**src/rtl/ram_pkg.sv**
```systemverilog
// rtl/ram_pkg.sv - shared constants and types for the dual-port RAM
//
// Purpose: common definitions for ram_dp_param and its read pipeline.
//   BYTE_W           width of one byte lane
//   RDW_READ_FIRST   collision returns the pre-write word
//   RDW_WRITE_FIRST  collision returns the byte-merged new word
//   state_e          clear-engine FSM states (ST_CLEAR, ST_READY)
// Ports: none.

package ram_pkg;

    localparam int BYTE_W          = 8;
    localparam int RDW_READ_FIRST  = 0;
    localparam int RDW_WRITE_FIRST = 1;

    typedef enum logic {
        ST_CLEAR = 1'b0,
        ST_READY = 1'b1
    } state_e;

endpackage

```
**src/rtl/ram_rd_pipe.sv**
```systemverilog
// rtl/ram_rd_pipe.sv - LAT-deep valid/data delay line with synchronous flush
//
// Purpose: carries each accepted read word and its valid flag through LAT
//   register stages. Data registers only load when the incoming stage is
//   valid, so the output word holds its last value between reads.
// Ports:
//   clk_i    in   clock, rising edge
//   flush_i  in   synchronous flush; clears every stage (valid and data)
//   valid_i  in   read accepted this cycle
//   data_i   in   word read this cycle
//   valid_o  out  valid flag after LAT stages
//   data_o   out  data after LAT stages; held while valid_o is low

module ram_rd_pipe
    import ram_pkg::*;
#(
    parameter int DATA_W = 32,
    parameter int LAT    = 1
) (
    input  logic              clk_i,
    input  logic              flush_i,
    input  logic              valid_i,
    input  logic [DATA_W-1:0] data_i,
    output logic              valid_o,
    output logic [DATA_W-1:0] data_o
);

    logic [LAT-1:0]             vld_q;
    logic [LAT-1:0][DATA_W-1:0] dat_q;

    always_ff @(posedge clk_i) begin
        if (flush_i) begin
            vld_q <= '0;
            dat_q <= '0;
        end else begin
            vld_q[0] <= valid_i;
            if (valid_i) begin
                dat_q[0] <= data_i;
            end
            for (int i = 1; i < LAT; i++) begin
                vld_q[i] <= vld_q[i-1];
                if (vld_q[i-1]) begin
                    dat_q[i] <= dat_q[i-1];
                end
            end
        end
    end

    assign valid_o = vld_q[LAT-1];
    assign data_o  = dat_q[LAT-1];

endmodule

```
**src/rtl/ram_dp_param.sv**
```systemverilog
// rtl/ram_dp_param.sv - parametrised simple dual-port RAM with clear engine
//
// Purpose: one write port, one read port, one clock. Byte-enabled writes,
//   1- or 2-cycle registered reads with a valid pulse, selectable
//   read-during-write behaviour, and a post-reset engine that zeroes every
//   word before requests are accepted.
// Ports:
//   clk       in   clock, rising edge
//   rst       in   synchronous active-high reset; restarts the clear engine
//   wr_en     in   write request
//   wr_addr   in   write address
//   wr_data   in   write data
//   wr_be     in   byte enables, bit i covers wr_data[8i+7:8i]
//   rd_en     in   read request
//   rd_addr   in   read address
//   rd_data   out  read data, valid when rd_valid is high
//   rd_valid  out  one pulse per accepted read, RD_LAT cycles after rd_en
//   busy      out  clear engine running; requests are dropped

module ram_dp_param
    import ram_pkg::*;
#(
    parameter int DATA_W   = 32,
    parameter int ADDR_W   = 4,
    parameter int RD_LAT   = 1,
    parameter int RDW_MODE = 0
) (
    input  logic                       clk,
    input  logic                       rst,
    input  logic                       wr_en,
    input  logic [ADDR_W-1:0]          wr_addr,
    input  logic [DATA_W-1:0]          wr_data,
    input  logic [DATA_W/BYTE_W-1:0]   wr_be,
    input  logic                       rd_en,
    input  logic [ADDR_W-1:0]          rd_addr,
    output logic [DATA_W-1:0]          rd_data,
    output logic                       rd_valid,
    output logic                       busy
);

    localparam int DEPTH = 1 << ADDR_W;
    localparam int NB    = DATA_W / BYTE_W;

    if (RD_LAT != 1 && RD_LAT != 2) begin : g_bad_rd_lat
        $error("ram_dp_param: RD_LAT must be 1 or 2");
    end
    if (DATA_W % BYTE_W != 0) begin : g_bad_data_w
        $error("ram_dp_param: DATA_W must be a multiple of 8");
    end
    if (RDW_MODE != RDW_READ_FIRST && RDW_MODE != RDW_WRITE_FIRST) begin : g_bad_rdw
        $error("ram_dp_param: RDW_MODE must be 0 or 1");
    end

    state_e              state_q;
    logic [ADDR_W-1:0]   clr_cnt_q;
    logic [DATA_W-1:0]   mem_q [DEPTH];

    logic                wr_acc;
    logic                rd_acc;
    logic                collide;
    logic [DATA_W-1:0]   wr_merged_d;
    logic [DATA_W-1:0]   rd_word_d;

    assign busy = (state_q == ST_CLEAR);

    // Requests arriving with rst high are dropped as well: the clear engine
    // is about to restart and must not race a user write.
    assign wr_acc  = wr_en & ~busy & ~rst;
    assign rd_acc  = rd_en & ~busy & ~rst;
    assign collide = wr_acc & rd_acc & (wr_addr == rd_addr);

    // Old word with the enabled byte lanes replaced; used both as the value
    // stored and as the write-first bypass word.
    always_comb begin
        wr_merged_d = mem_q[wr_addr];
        for (int b = 0; b < NB; b++) begin
            if (wr_be[b]) begin
                wr_merged_d[b*BYTE_W +: BYTE_W] = wr_data[b*BYTE_W +: BYTE_W];
            end
        end
    end

    always_comb begin
        rd_word_d = mem_q[rd_addr];
        if (RDW_MODE == RDW_WRITE_FIRST && collide) begin
            rd_word_d = wr_merged_d;
        end
    end

    // Clear engine: walks clr_cnt_q over every word, then parks in READY.
    always_ff @(posedge clk) begin
        if (rst) begin
            state_q   <= ST_CLEAR;
            clr_cnt_q <= '0;
        end else begin
            case (state_q)
                ST_CLEAR: begin
                    clr_cnt_q <= clr_cnt_q + 1'b1;
                    if (clr_cnt_q == {ADDR_W{1'b1}}) begin
                        state_q <= ST_READY;
                    end
                end
                ST_READY: begin
                    state_q <= ST_READY;
                end
                default: begin
                    state_q <= ST_CLEAR;
                end
            endcase
        end
    end

    always_ff @(posedge clk) begin
        if (busy && !rst) begin
            mem_q[clr_cnt_q] <= '0;
        end else if (wr_acc) begin
            mem_q[wr_addr] <= wr_merged_d;
        end
    end

    ram_rd_pipe #(
        .DATA_W (DATA_W),
        .LAT    (RD_LAT)
    ) u_rd_pipe (
        .clk_i   (clk),
        .flush_i (rst),
        .valid_i (rd_acc),
        .data_i  (rd_word_d),
        .valid_o (rd_valid),
        .data_o  (rd_data)
    );

endmodule
```
**config.mk**
```make
export PLATFORM = asap7
export DESIGN_NAME = ram_dp_param
export DESIGN_NICKNAME = d
export VERILOG_FILES = /design/src/rtl/ram_pkg.sv /design/src/rtl/ram_rd_pipe.sv /design/src/rtl/ram_dp_param.sv
export SDC_FILE = /design/constraint.sdc
export NUM_CORES = 1
export LEC_CHECK = 0
export ABC_AREA = 1
export BUFFER_PORTS_ARGS = -buffer_cell BUFx2_ASAP7_75t_R
export CAP_MARGIN = 10
export CORE_MARGIN = 1
export CORE_UTILIZATION = 37
export CORNER = TC
export DETAILED_ROUTE_END_ITERATION = 8
export HOLD_SLACK_MARGIN = 8.0
export SYNTH_ARGS = -nofsm -noshare
export SYNTH_HDL_FRONTEND = slang
export SYNTH_SLANG_ARGS = --single-unit
```
**constraint.sdc**
```tcl
# times in ps, capacitances in fF
create_clock -name clk -period 400 [get_ports clk]
set_input_delay 80 -clock clk [delete_from_list [all_inputs] [get_ports clk]]
set_output_delay 80 -clock clk [all_outputs]
set_load 10 [all_outputs]
```
==> results of run 1 <==
[path summary, 6_finish.rpt]
path	slack, ps	cells past startpoint	start	endpoint
hold / removal	22	3	rst	state_q$_SDFF_PP0_
setup / recovery	9	11	state_q$_SDFF_PP0_	mem_q[12][8]$_DFFE_PP_
setup reg to reg	9	11	state_q$_SDFF_PP0_	mem_q[12][8]$_DFFE_PP_
hold reg to reg	62	3	mem_q[3][1]$_DFFE_PP_	mem_q[3][1]$_DFFE_PP_
[cell usage after synthesis, types with 48 or more instances]
| cell | number |
|---|---|
| INVx1 | 568 |
| DFFHQNx1 | 550 |
| OAI21x1 | 522 |
| NAND3x1 | 460 |
| OA21x2 | 453 |
| NAND2x1 | 401 |
| BUFx2 | 236 |
| AO21x1 | 200 |
| NAND2x2 | 149 |
| NAND3x2 | 60 |
| OR3x1 | 54 |
| BUFx12f | 48 |
[stage by stage]
| stage | setup TNS (ps) | cells | total power, mW | area [µm²] | hold WS [ps] |
|---|---|---|---|---|---|
| after floorplan | 0 | 3985 | 2.059 | 525.7 | 60.65 |
| after global placement | -77.70 | 4280 | 2.137 | 533.2 | 61.40 |
| after detailed placement | -247.6 | 4280 | 2.137 | 533.2 | 61.74 |
| after CTS | 0 | 4338 | 3.423 | 547.2 | 9.396 |
| after global routing | 0 | 4338 | 3.479 | 547.2 | 10.51 |
| final | 0 | 4338 | 3.415 | 547.2 | 21.79 |
[sequential cells by signal, summed over array words and instances (netlist names)]
| name | count |
|---|---|
| clr_cnt_q | 4 |
| mem_q | 512 |
| state_q | 1 |
| u_rd_pipe.data_o | 32 |
| u_rd_pipe.valid_o | 1 |
[cells in the final DEF (no fill, tap or decap)]
master	instances
AND2x2	9
AND3x1	28
AO21x1	200
AOI211x1	18
AOI21x1	41
AOI221x1	1
BUFx10	21
BUFx16f	32
BUFx2	83
BUFx24	5
BUFx3	105
BUFx4f	5
BUFx6f	145
BUFx8	5
DFFHQNx1	549
DFFHQNx2	1
INVx1	559
INVx2	3
INVx3	4
INVx4	6
INVx6	1
NAND2x1	401
NAND2x2	149
NAND3x1	460
NAND3x2	60
NOR2x1	44
NOR2x2	25
NOR3x2	1
OA21x2	453
OAI21x1	522
OR3x1	54
[power by group through the flow]
stage               combinational, mW  sequential, mW  clock (mW)
detailed placement              0.443            1.69           0
CTS                             0.444            1.64        1.34
floorplan                       0.366            1.69           0
global route                    0.459            1.63        1.39
finish                          0.445            1.64        1.33
global placement                0.443            1.69           0
[cell families (layout without fill, tap and decap cells)]
| group | Yosys count | count (layout) |
|---|---|---|
| AO/OA/AOI/OAI | 1235 | 1235 |
| AND/OR/NAND/NOR | 1231 | 1231 |
| buffers and inverters | 969 | 974 |
| flip-flops | 550 | 550 |
[final cells by class]
cell class	instances	area, µm²	area share (%)
clock inverters	5	0.4082	0.07460
multi-input cells	2466	296.6	54.19
flip-flops and latches	550	160.4	29.31
repair buffers	348	40.94	7.481
clock buffers	53	13.63	2.491
inverters	568	25.15	4.596
well taps	348	10.15	1.854
[per-layer routing]
layer | part of all wire, % | global-route usage, %
M7 | 0 | 0
M6 | 0 | 0
M5 | 0.88 | 0.8813
M4 | 11 | 2.876
M3 | 47 | 19.97
M2 | 41 | 26.06
[worst register-to-register path, stage delays in order (launching register included)]
cell,delay [ps]
DFFHQNx2,77
NOR2x2,23
NAND2x2,15
AOI21x1,25
BUFx3,33
OAI21x1,16
NAND2x2,30
NAND2x2,30
NOR2x2,41
BUFx6f,43
NAND3x2,28
NAND2x2,12
==> impl_metrics.tcl, run 1 <==
set metrics [dict create \
    synthArstFlopShare_pct 0 \
    maxCapViolations 0 \
    wire_per_inst_um 3.139 \
    crit_path_end_kind "flop" \
    grt_util_all_layers_pct 10.23 \
    cts-root-buf "BUFx8" \
    synthAdderAreaFrac_pct 0 \
    p_clk_share_pct 39.0 \
    outcome "completed" \
    drive_above_1_share_pct 27.89 \
    postCtsSetupBuffers 0 \
    die_y_um 39.69 \
    syn_area_um2 525.6 \
    grt_pass1_vias 29665 \
    htreeDepth 2 \
    yosysWarnings 1 \
    power_frac_seq_pct 48.0 \
    synth_comb_area_leader "simple AND/OR/NAND/NOR gates" \
    seq_area_frac_synth_pct 30.51 \
    ys_ff_latch 550 \
    place_hpwl_mm 8.874 \
    grt_pass1_wl_mm 19.45 \
    synth_xor_xnor_area_share_pct 0 \
    synth_top_area_share_pct 30.51 \
    place.gp.congestion 0.5750 \
    clk_latency_ps 98 \
    drt_iter0_markers 547 \
    critical_path.max_fanout 7 \
    port_buffers 81 \
    synth_cells 3985 \
    finalCritPeriodShare_pct 97.64 \
    timing.critical_path.mode_cell "NAND2x2" \
    vias 34740 \
    dieArea_um2 1575 \
    worstPathRequired_ps 479 \
    tritoncts "done" \
    synthTopCellsByArea "DFFHQNx1 (31%), NAND3x1 (14%), OAI21x1 (12%)" \
    sw_frac_of_total_pct 26.74 \
    synth_compound_area_share_pct 25.26 \
    cp_cell_sequence "NOR2x2 > NAND2x2 > AOI21x1 > BUFx3 > OAI21x1 > NAND2x2 > NAND2x2 > NOR2x2 > BUFx6f > NAND3x2 > NAND2x2" \
    m2Wirelength_mm 5.626 \
    initial_core_util_pct 37.21 \
    critPathBufInv 2 \
    slew_headroom_pct 11.03 \
    synth_cell_types 25 \
    cp_slowest_stage_delay_ps 77 \
    internal-power_mw 2.502 \
    rsz0062_at_grt "false" \
    setup_viol 0 \
    final_util_pct 38.74 \
    synth-simple-area-share_pct 31.17 \
    cts_max_path_buffers 3 \
    hold_viol 0 \
    min_path_type "primary input to flop" \
    clock_skew_ps 9.741 \
    overflow 0 \
    fp.dieW_um 39.69 \
    syn_to_final_growth_pct 4.111 \
    ioPinCount 82 \
    cts_buffers 34 \
    drv_slew 0 \
    fin_crit_ps 390.5 \
    wl_m3_mm 6.436 \
    worstPathArrival_ps 470 \
    clock_sinks 550 \
    synth_top_cell_by_area "DFFHQNx1" \
    n_antenna_cell 0 \
    vdd_ir_drop_max_mv 4.179 \
    finalWorstSetupSlack_ps 9.457 \
    grt_max_degree 85 \
    cts_hold_buffers 0 \
    cts_repair_resize_count 0 \
    rows 139 \
    core_um2 1413 \
    avgViaCountPerCell 8.008 \
    start_kind "flop" \
    postRouteAntennaNets 0 \
    path_delay_family "simple AND/OR/NAND/NOR gates" \
    powerDensity_nw_per_um2 6241 \
    path_class "flop to flop" \
    switchingPower_mw 0.9131 \
    syn_area_per_cell_um2 0.1319 \
    wl_m4_mm 1.432 \
    fin_nets 4016 \
    fillers 6687 \
    total_leakage_power_nw 512.5 \
    p_comb_share_pct 13.0 \
    syn-num-nets 4033 \
    crit_slowest_cell "DFFHQNx2" \
    cts.clk_slew.worst_paths_ps 16 \
    synth-main-ff-cell "DFFHQNx1" \
    fmax_mhz 2561 \
    dr.pass1.iters 4 \
    routed_wl_mm 13.62 \
    post-place-ws_ps -9.815 \
    drc_errors 0 \
    max_slew.worst_pin.slew_ps 284.7 \
]
Note: power is estimated with default switching activity, not from simulation.
==> run 2, diff against run 1 <==
--- a/config.mk
+++ b/config.mk
@@ -13,6 +13,7 @@
 export CORNER = TC
 export DETAILED_ROUTE_END_ITERATION = 8
 export HOLD_SLACK_MARGIN = 8.0
+export PLACE_DENSITY = 0.58
 export SYNTH_ARGS = -nofsm -noshare
 export SYNTH_HDL_FRONTEND = slang
 export SYNTH_SLANG_ARGS = --single-unit
==> run 2 against run 1 <==
First-iteration DRC count is 28% lower. Count of clock-buffer cells in the layout up 1. Non-clock buffer count grew 45. Worst hold slack improved by 0.52 ps. Worst setup slack better by 15 ps. Largest cell class unchanged. Flip-flop and latch count stayed put. Clock power about the same. Maximum frequency grew 4.0%. Clock skew shrank 0.098 ps. Largest power group unchanged. Global-route usage up 0.48 points.
==> impl_metrics.tcl, run 2 (synthesized netlist as in run 1, its figures left out) <==
set metrics [dict create \
    outcome "completed" \
    critPathBufInv 2 \
    powerDensity_nw_per_um2 6159 \
    critical_path.max_fanout 10 \
    clock_skew_ps 9.643 \
    fin_nets 4061 \
    dr.pass1.iters 4 \
    finalCritPeriodShare_pct 93.85 \
    overflow 0 \
    fin_total_pwr_mw 3.416 \
    clock_sinks 550 \
    cp_slowest_stage_delay_ps 73 \
    wl_m4_mm 1.301 \
    whs_ps 22.31 \
    crit_path_end_kind "flop" \
    place.gp.congestion 0.5713 \
    initial_core_util_pct 37.21 \
    routed_wl_mm 14.25 \
    drc_errors 0 \
    crit_slowest_cell "DFFHQNx2" \
    place_hpwl_mm 9.356 \
    maxCapViolations 0 \
    wire_per_inst_um 3.249 \
    rsz0062_at_grt "false" \
    worstPathRequired_ps 488 \
    cts_max_path_buffers 3 \
    grt_util_all_layers_pct 10.70 \
    vdd_ir_drop_max_mv 4.524 \
    drt_iter0_markers 394 \
    ioPinCount 82 \
    postRouteAntennaNets 0 \
    wl_m3_mm 6.837 \
    die_y_um 39.69 \
    htreeDepth 2 \
    final_cell_mix "INVx1 (559), DFFHQNx1 (549), OAI21x1 (522)" \
    fp.dieW_um 39.69 \
    fmax_mhz 2664 \
    drv_slew 0 \
    dieArea_um2 1575 \
    fillers 6794 \
    start_kind "flop" \
    path_delay_family "simple AND/OR/NAND/NOR gates" \
    avgViaCountPerCell 8.058 \
    grt_pass1_wl_mm 20.26 \
    timing.critical_path.mode_cell "NAND2x2" \
    min_path_type "primary input to flop" \
    rows 139 \
    cts.clk_slew.worst_paths_ps 18 \
    setup_viol 0 \
    cts-root-buf "BUFx8" \
    path_class "flop to flop" \
    max_slew.worst_pin.slew_ps 187.3 \
    tritoncts "done" \
    n_antenna_cell 0 \
    grt_pass1_vias 30253 \
    cts_buffers 34 \
    core_um2 1413 \
    fin_crit_ps 375.4 \
    vias 35333 \
    worstPathArrival_ps 464 \
    grt_max_degree 90 \
    layout_commonest_cell "INVx1" \
    m2Wirelength_mm 5.907 \
    cp_cell_sequence "NOR2x2 > NAND2x2 > AOI21x1 > BUFx6f > OAI21x1 > NAND2x2 > NAND2x2 > NOR2x2 > BUFx6f > NAND3x2 > NAND2x2" \
    clk_latency_ps 97 \
    syn_to_final_growth_pct 5.523 \
    slew_headroom_pct 41.48 \
    drive_above_1_share_pct 28.73 \
    cts_hold_buffers 0 \
    regMostFlops "mem_q" \
    largest_reg_flops 512 \
    hold_viol 0 \
    port_buffers 81 \
    total_leakage_power_nw 531.6 \
]
[run 2: changes by cell type in the layout (fill, tap and decap cells not counted), sizes merged]
cell     change
CKINVDC      +1
BUF         +46
[run 2: final cells by class]
type | count | area, µm² | share of cell area (%)
clock buffers | 54 | 13.28 | 2.395
clock inverters | 6 | 0.8748 | 0.1577
inverters | 568 | 25.15 | 4.534
multi-input cells | 2466 | 296.6 | 53.47
flip-flops and latches | 550 | 160.4 | 28.92
well taps | 348 | 10.15 | 1.830
repair buffers | 393 | 48.25 | 8.698
[run 2: path summary, 6_finish.rpt]
kind / from / to / slack (ps) / depth (start not counted)
setup / recovery: state_q$_SDFF_PP0_ / mem_q[12][18]$_DFFE_PP_ / 25 / 11
hold reg to reg: mem_q[3][6]$_DFFE_PP_ / mem_q[3][6]$_DFFE_PP_ / 62 / 3
setup reg to reg: state_q$_SDFF_PP0_ / mem_q[12][18]$_DFFE_PP_ / 25 / 11
hold / removal: rst / clr_cnt_q[3]$_SDFFE_PP0N_ / 22 / 3
[run 2: routing by layer]
layer / part of all wire (%) / vias up / GRT usage [%]
M7: 0 / - / 0
M6: 0.0070 / 0 / 0
M5: 1.4 / 2 / 1.273
M4: 9.1 / 152 / 2.138
M3: 48 / 1899 / 21.37
M2: 41 / 20409 / 27.18
M1: - / 12871 / -
[run 2: stage by stage]
stage / util (%) / instances / TNS, ps / area (µm²) / setup WS (ps)
2_1_floorplan: - / 3985 / 0 / 525.7 / 3.669
3_3_place_gp: 38.24 / 4323 / -96.88 / 540.2 / -9.317
3_5_place_dp: 38.24 / 4323 / -378.1 / 540.2 / -15.82
4_1_cts: 39.25 / 4383 / 0 / 554.4 / 16.10
5_1_grt: 39.27 / 4385 / 0 / 554.7 / 6.473
6_report: 39.27 / 4385 / 0 / 554.7 / 24.59
[run 2: report_power, final]
group / leakage, nW / total, mW / switching, mW / internal, mW
Sequential: 120 / 1.64 / 0.00197 / 1.63
Combinational: 390 / 0.453 / 0.301 / 0.152
Clock: 21.1 / 1.33 / 0.632 / 0.694
Total: 532 / 3.42 / 0.935 / 2.48
[run 2: what timing repair did]
action / 4_1_cts / 5_1_grt
resized for setup: 0 / 0
setup endpoints to repair: 0 / 12
setup buffers: 0 / 2
[run 2: tightest hold or removal path: cells and delay by family]
family / cells / cell delay, ps
buffers and inverters: 2 / 41
AO/OA/AOI/OAI: 1 / 9
==> run 3, diff against run 2 <==
--- a/config.mk
+++ b/config.mk
@@ -8,12 +8,14 @@
 export ABC_AREA = 1
 export BUFFER_PORTS_ARGS = -buffer_cell BUFx2_ASAP7_75t_R
 export CAP_MARGIN = 10
+export CELL_PAD_IN_SITES_DETAIL_PLACEMENT = 0
+export CELL_PAD_IN_SITES_GLOBAL_PLACEMENT = 1
 export CORE_MARGIN = 1
 export CORE_UTILIZATION = 37
 export CORNER = TC
 export DETAILED_ROUTE_END_ITERATION = 8
 export HOLD_SLACK_MARGIN = 8.0
-export PLACE_DENSITY = 0.58
+export PLACE_DENSITY = 0.67
 export SYNTH_ARGS = -nofsm -noshare
 export SYNTH_HDL_FRONTEND = slang
 export SYNTH_SLANG_ARGS = --single-unit
==> run 3 against run 2 <==
Clock skew grew 1.1 ps. Combinational power is essentially flat. Register-to-register slack lost 12 ps. Sequential power is essentially flat. Critical path depth shrank 2. Count of clock-buffer cells in the layout shrank 1. Sequential share of layout area grew 0.15 points. Clock power is essentially flat. Critical path type unchanged.
==> impl_metrics.tcl, run 3 (synthesized netlist as in run 1, its figures left out) <==
set metrics [dict create \
    place_hpwl_mm 9.366 \
    cts_hold_buffers 0 \
    routed_wl_mm 14.17 \
    clock_skew_ps 10.73 \
    hold_end "state_q$_SDFF_PP0_" \
    wire_per_inst_um 3.247 \
    start_kind "flop" \
    wl_m4_mm 1.138 \
    cts.clk_slew.worst_paths_ps 16 \
    timing.critical_path.mode_cell "NAND2x2" \
    drc_errors 0 \
    rsz0062_at_grt "false" \
    n_antenna_cell 0 \
    fin_crit_ps 387.2 \
    hold_viol 0 \
    hold_depth 3 \
    maxCapViolations 0 \
    port_buffers 81 \
    max_slew.worst_pin.slew_ps 192.4 \
    syn_to_final_growth_pct 4.962 \
    path_class "flop to flop" \
    die_y_um 39.69 \
    dieArea_um2 1575 \
    worstPathRequired_ps 485 \
    r2r-start "state_q$_SDFF_PP0_" \
    drive_above_1_share_pct 28.36 \
    outcome "completed" \
    r2r_cells 9 \
    postCtsSetupBuffers 0 \
    finalCritPeriodShare_pct 96.79 \
    largest_reg_flops 512 \
    slew_headroom_pct 39.88 \
    avgViaCountPerCell 8.001 \
    grt_max_degree 61 \
    postRouteAntennaNets 0 \
    crit_slowest_cell "DFFHQNx2" \
    r2r_setup_slack_ps 13 \
    critical_path.max_fanout 11 \
    setup_viol 0 \
    fp.dieW_um 39.69 \
    rr_endpoint "mem_q[13][25]$_DFFE_PP_" \
    core_um2 1413 \
    stdcell_count 4364 \
    rows 139 \
    worstPathArrival_ps 472 \
    cts_buffers 34 \
    m2Wirelength_mm 5.883 \
    clk_latency_ps 96 \
    min_path_type "primary input to flop" \
    grt_pass1_wl_mm 20.17 \
    final_cell_mix "INVx1 (559), DFFHQNx1 (549), OAI21x1 (522)" \
    regMostFlops "mem_q" \
    dp.cells 4305 \
    ioPinCount 82 \
    grt_util_all_layers_pct 10.62 \
    place.gp.congestion 0.5850 \
    cp_cell_sequence "NOR3x2 > OAI21x1 > NAND3x1 > NAND2x2 > NAND2x2 > NOR2x2 > BUFx6f > NAND3x1 > NAND2x2" \
    tritoncts "done" \
    powerDensity_nw_per_um2 6181 \
    vias 34916 \
    total_leakage_power_nw 523.2 \
    drt_iter0_markers 496 \
    fin_tns_setup_ps 0 \
    crit_path_end_kind "flop" \
    overflow 0 \
    worstHoldStart "rst" \
    dr.pass1.iters 6 \
    drv_slew 0 \
    cts-root-buf "BUFx8" \
    layout_commonest_cell "INVx1" \
    clock_sinks 550 \
    initial_core_util_pct 37.21 \
    wl_m3_mm 6.997 \
    vdd_ir_drop_max_mv 3.929 \
    cts_max_path_buffers 3 \
    fmax_mhz 2583 \
    cp_slowest_stage_delay_ps 77 \
    grt_pass1_vias 30214 \
    cts_repair_resize_count 0 \
    htreeDepth 2 \
    fin_nets 4041 \
]
[run 3: cell type report]
type                       count  area (µm²)
fill                        6798       860.8
multi-input combinational   2466       296.6
sequential                   550       160.4
timing repair buffer         373       45.39
inverter                     568       25.15
clock buffer                  53       13.28
tap                          348       10.15
clock inverter                 6      0.7873
[run 3: metal layers]
| layer | global-route usage [%] | share of wire, % |
|---|---|---|
| M2 | 26.65 | 42 |
| M3 | 21.92 | 49 |
| M4 | 1.809 | 8.0 |
| M5 | 0.9968 | 1.1 |
| M6 | 0 | 0 |
| M7 | 0 | 0 |
[run 3: report_power, final]
group | leakage, nW | internal (mW) | switching (mW)
Clock | 21.1 | 0.697 | 0.624
Sequential | 120 | 1.64 | 0.00191
Combinational | 382 | 0.154 | 0.297
[run 3: worst max-delay path, delay by kind of cell, from the launching register on]
kind	cells	cell delay, ps
flops	1	77
buf+inv	1	28
simple gates	7	201
compound gates	1	43
[run 3: worst max path at each step]
| stage | startpoint | to | slack (ps) | cells past startpoint |
|---|---|---|---|---|
| final | state_q$_SDFF_PP0_ | mem_q[13][25]$_DFFE_PP_ | 13 | 9 |
| after global routing | state_q$_SDFF_PP0_ | mem_q[13][25]$_DFFE_PP_ | 5 | 9 |
| after CTS | state_q$_SDFF_PP0_ | mem_q[1][25]$_DFFE_PP_ | 25 | 9 |
| after detailed placement | rst | mem_q[14][25]$_DFFE_PP_ | 0.7 | 12 |
| after global placement | rst | mem_q[14][25]$_DFFE_PP_ | 1 | 12 |
| after floorplan | state_q$_SDFF_PP0_ | mem_q[8][0]$_DFFE_PP_ | 4 | 12 |
[run 3: metrics by stage]
step | util (%) | total power [mW] | hold WS (ps) | worst slack (ps) | cell area (µm²)
final | 39.06 | 3.410 | 23.27 | 12.84 | 551.7
after global placement | 38.06 | 2.144 | 61.41 | 1.235 | 537.7
after floorplan | - | 2.059 | 60.65 | 3.669 | 525.7
after detailed placement | 38.06 | 2.144 | 61.75 | 0.7121 | 537.7
after global routing | 39.06 | 3.477 | 14.26 | 5.378 | 551.7
after CTS | 39.06 | 3.422 | 13.08 | 24.57 | 551.7
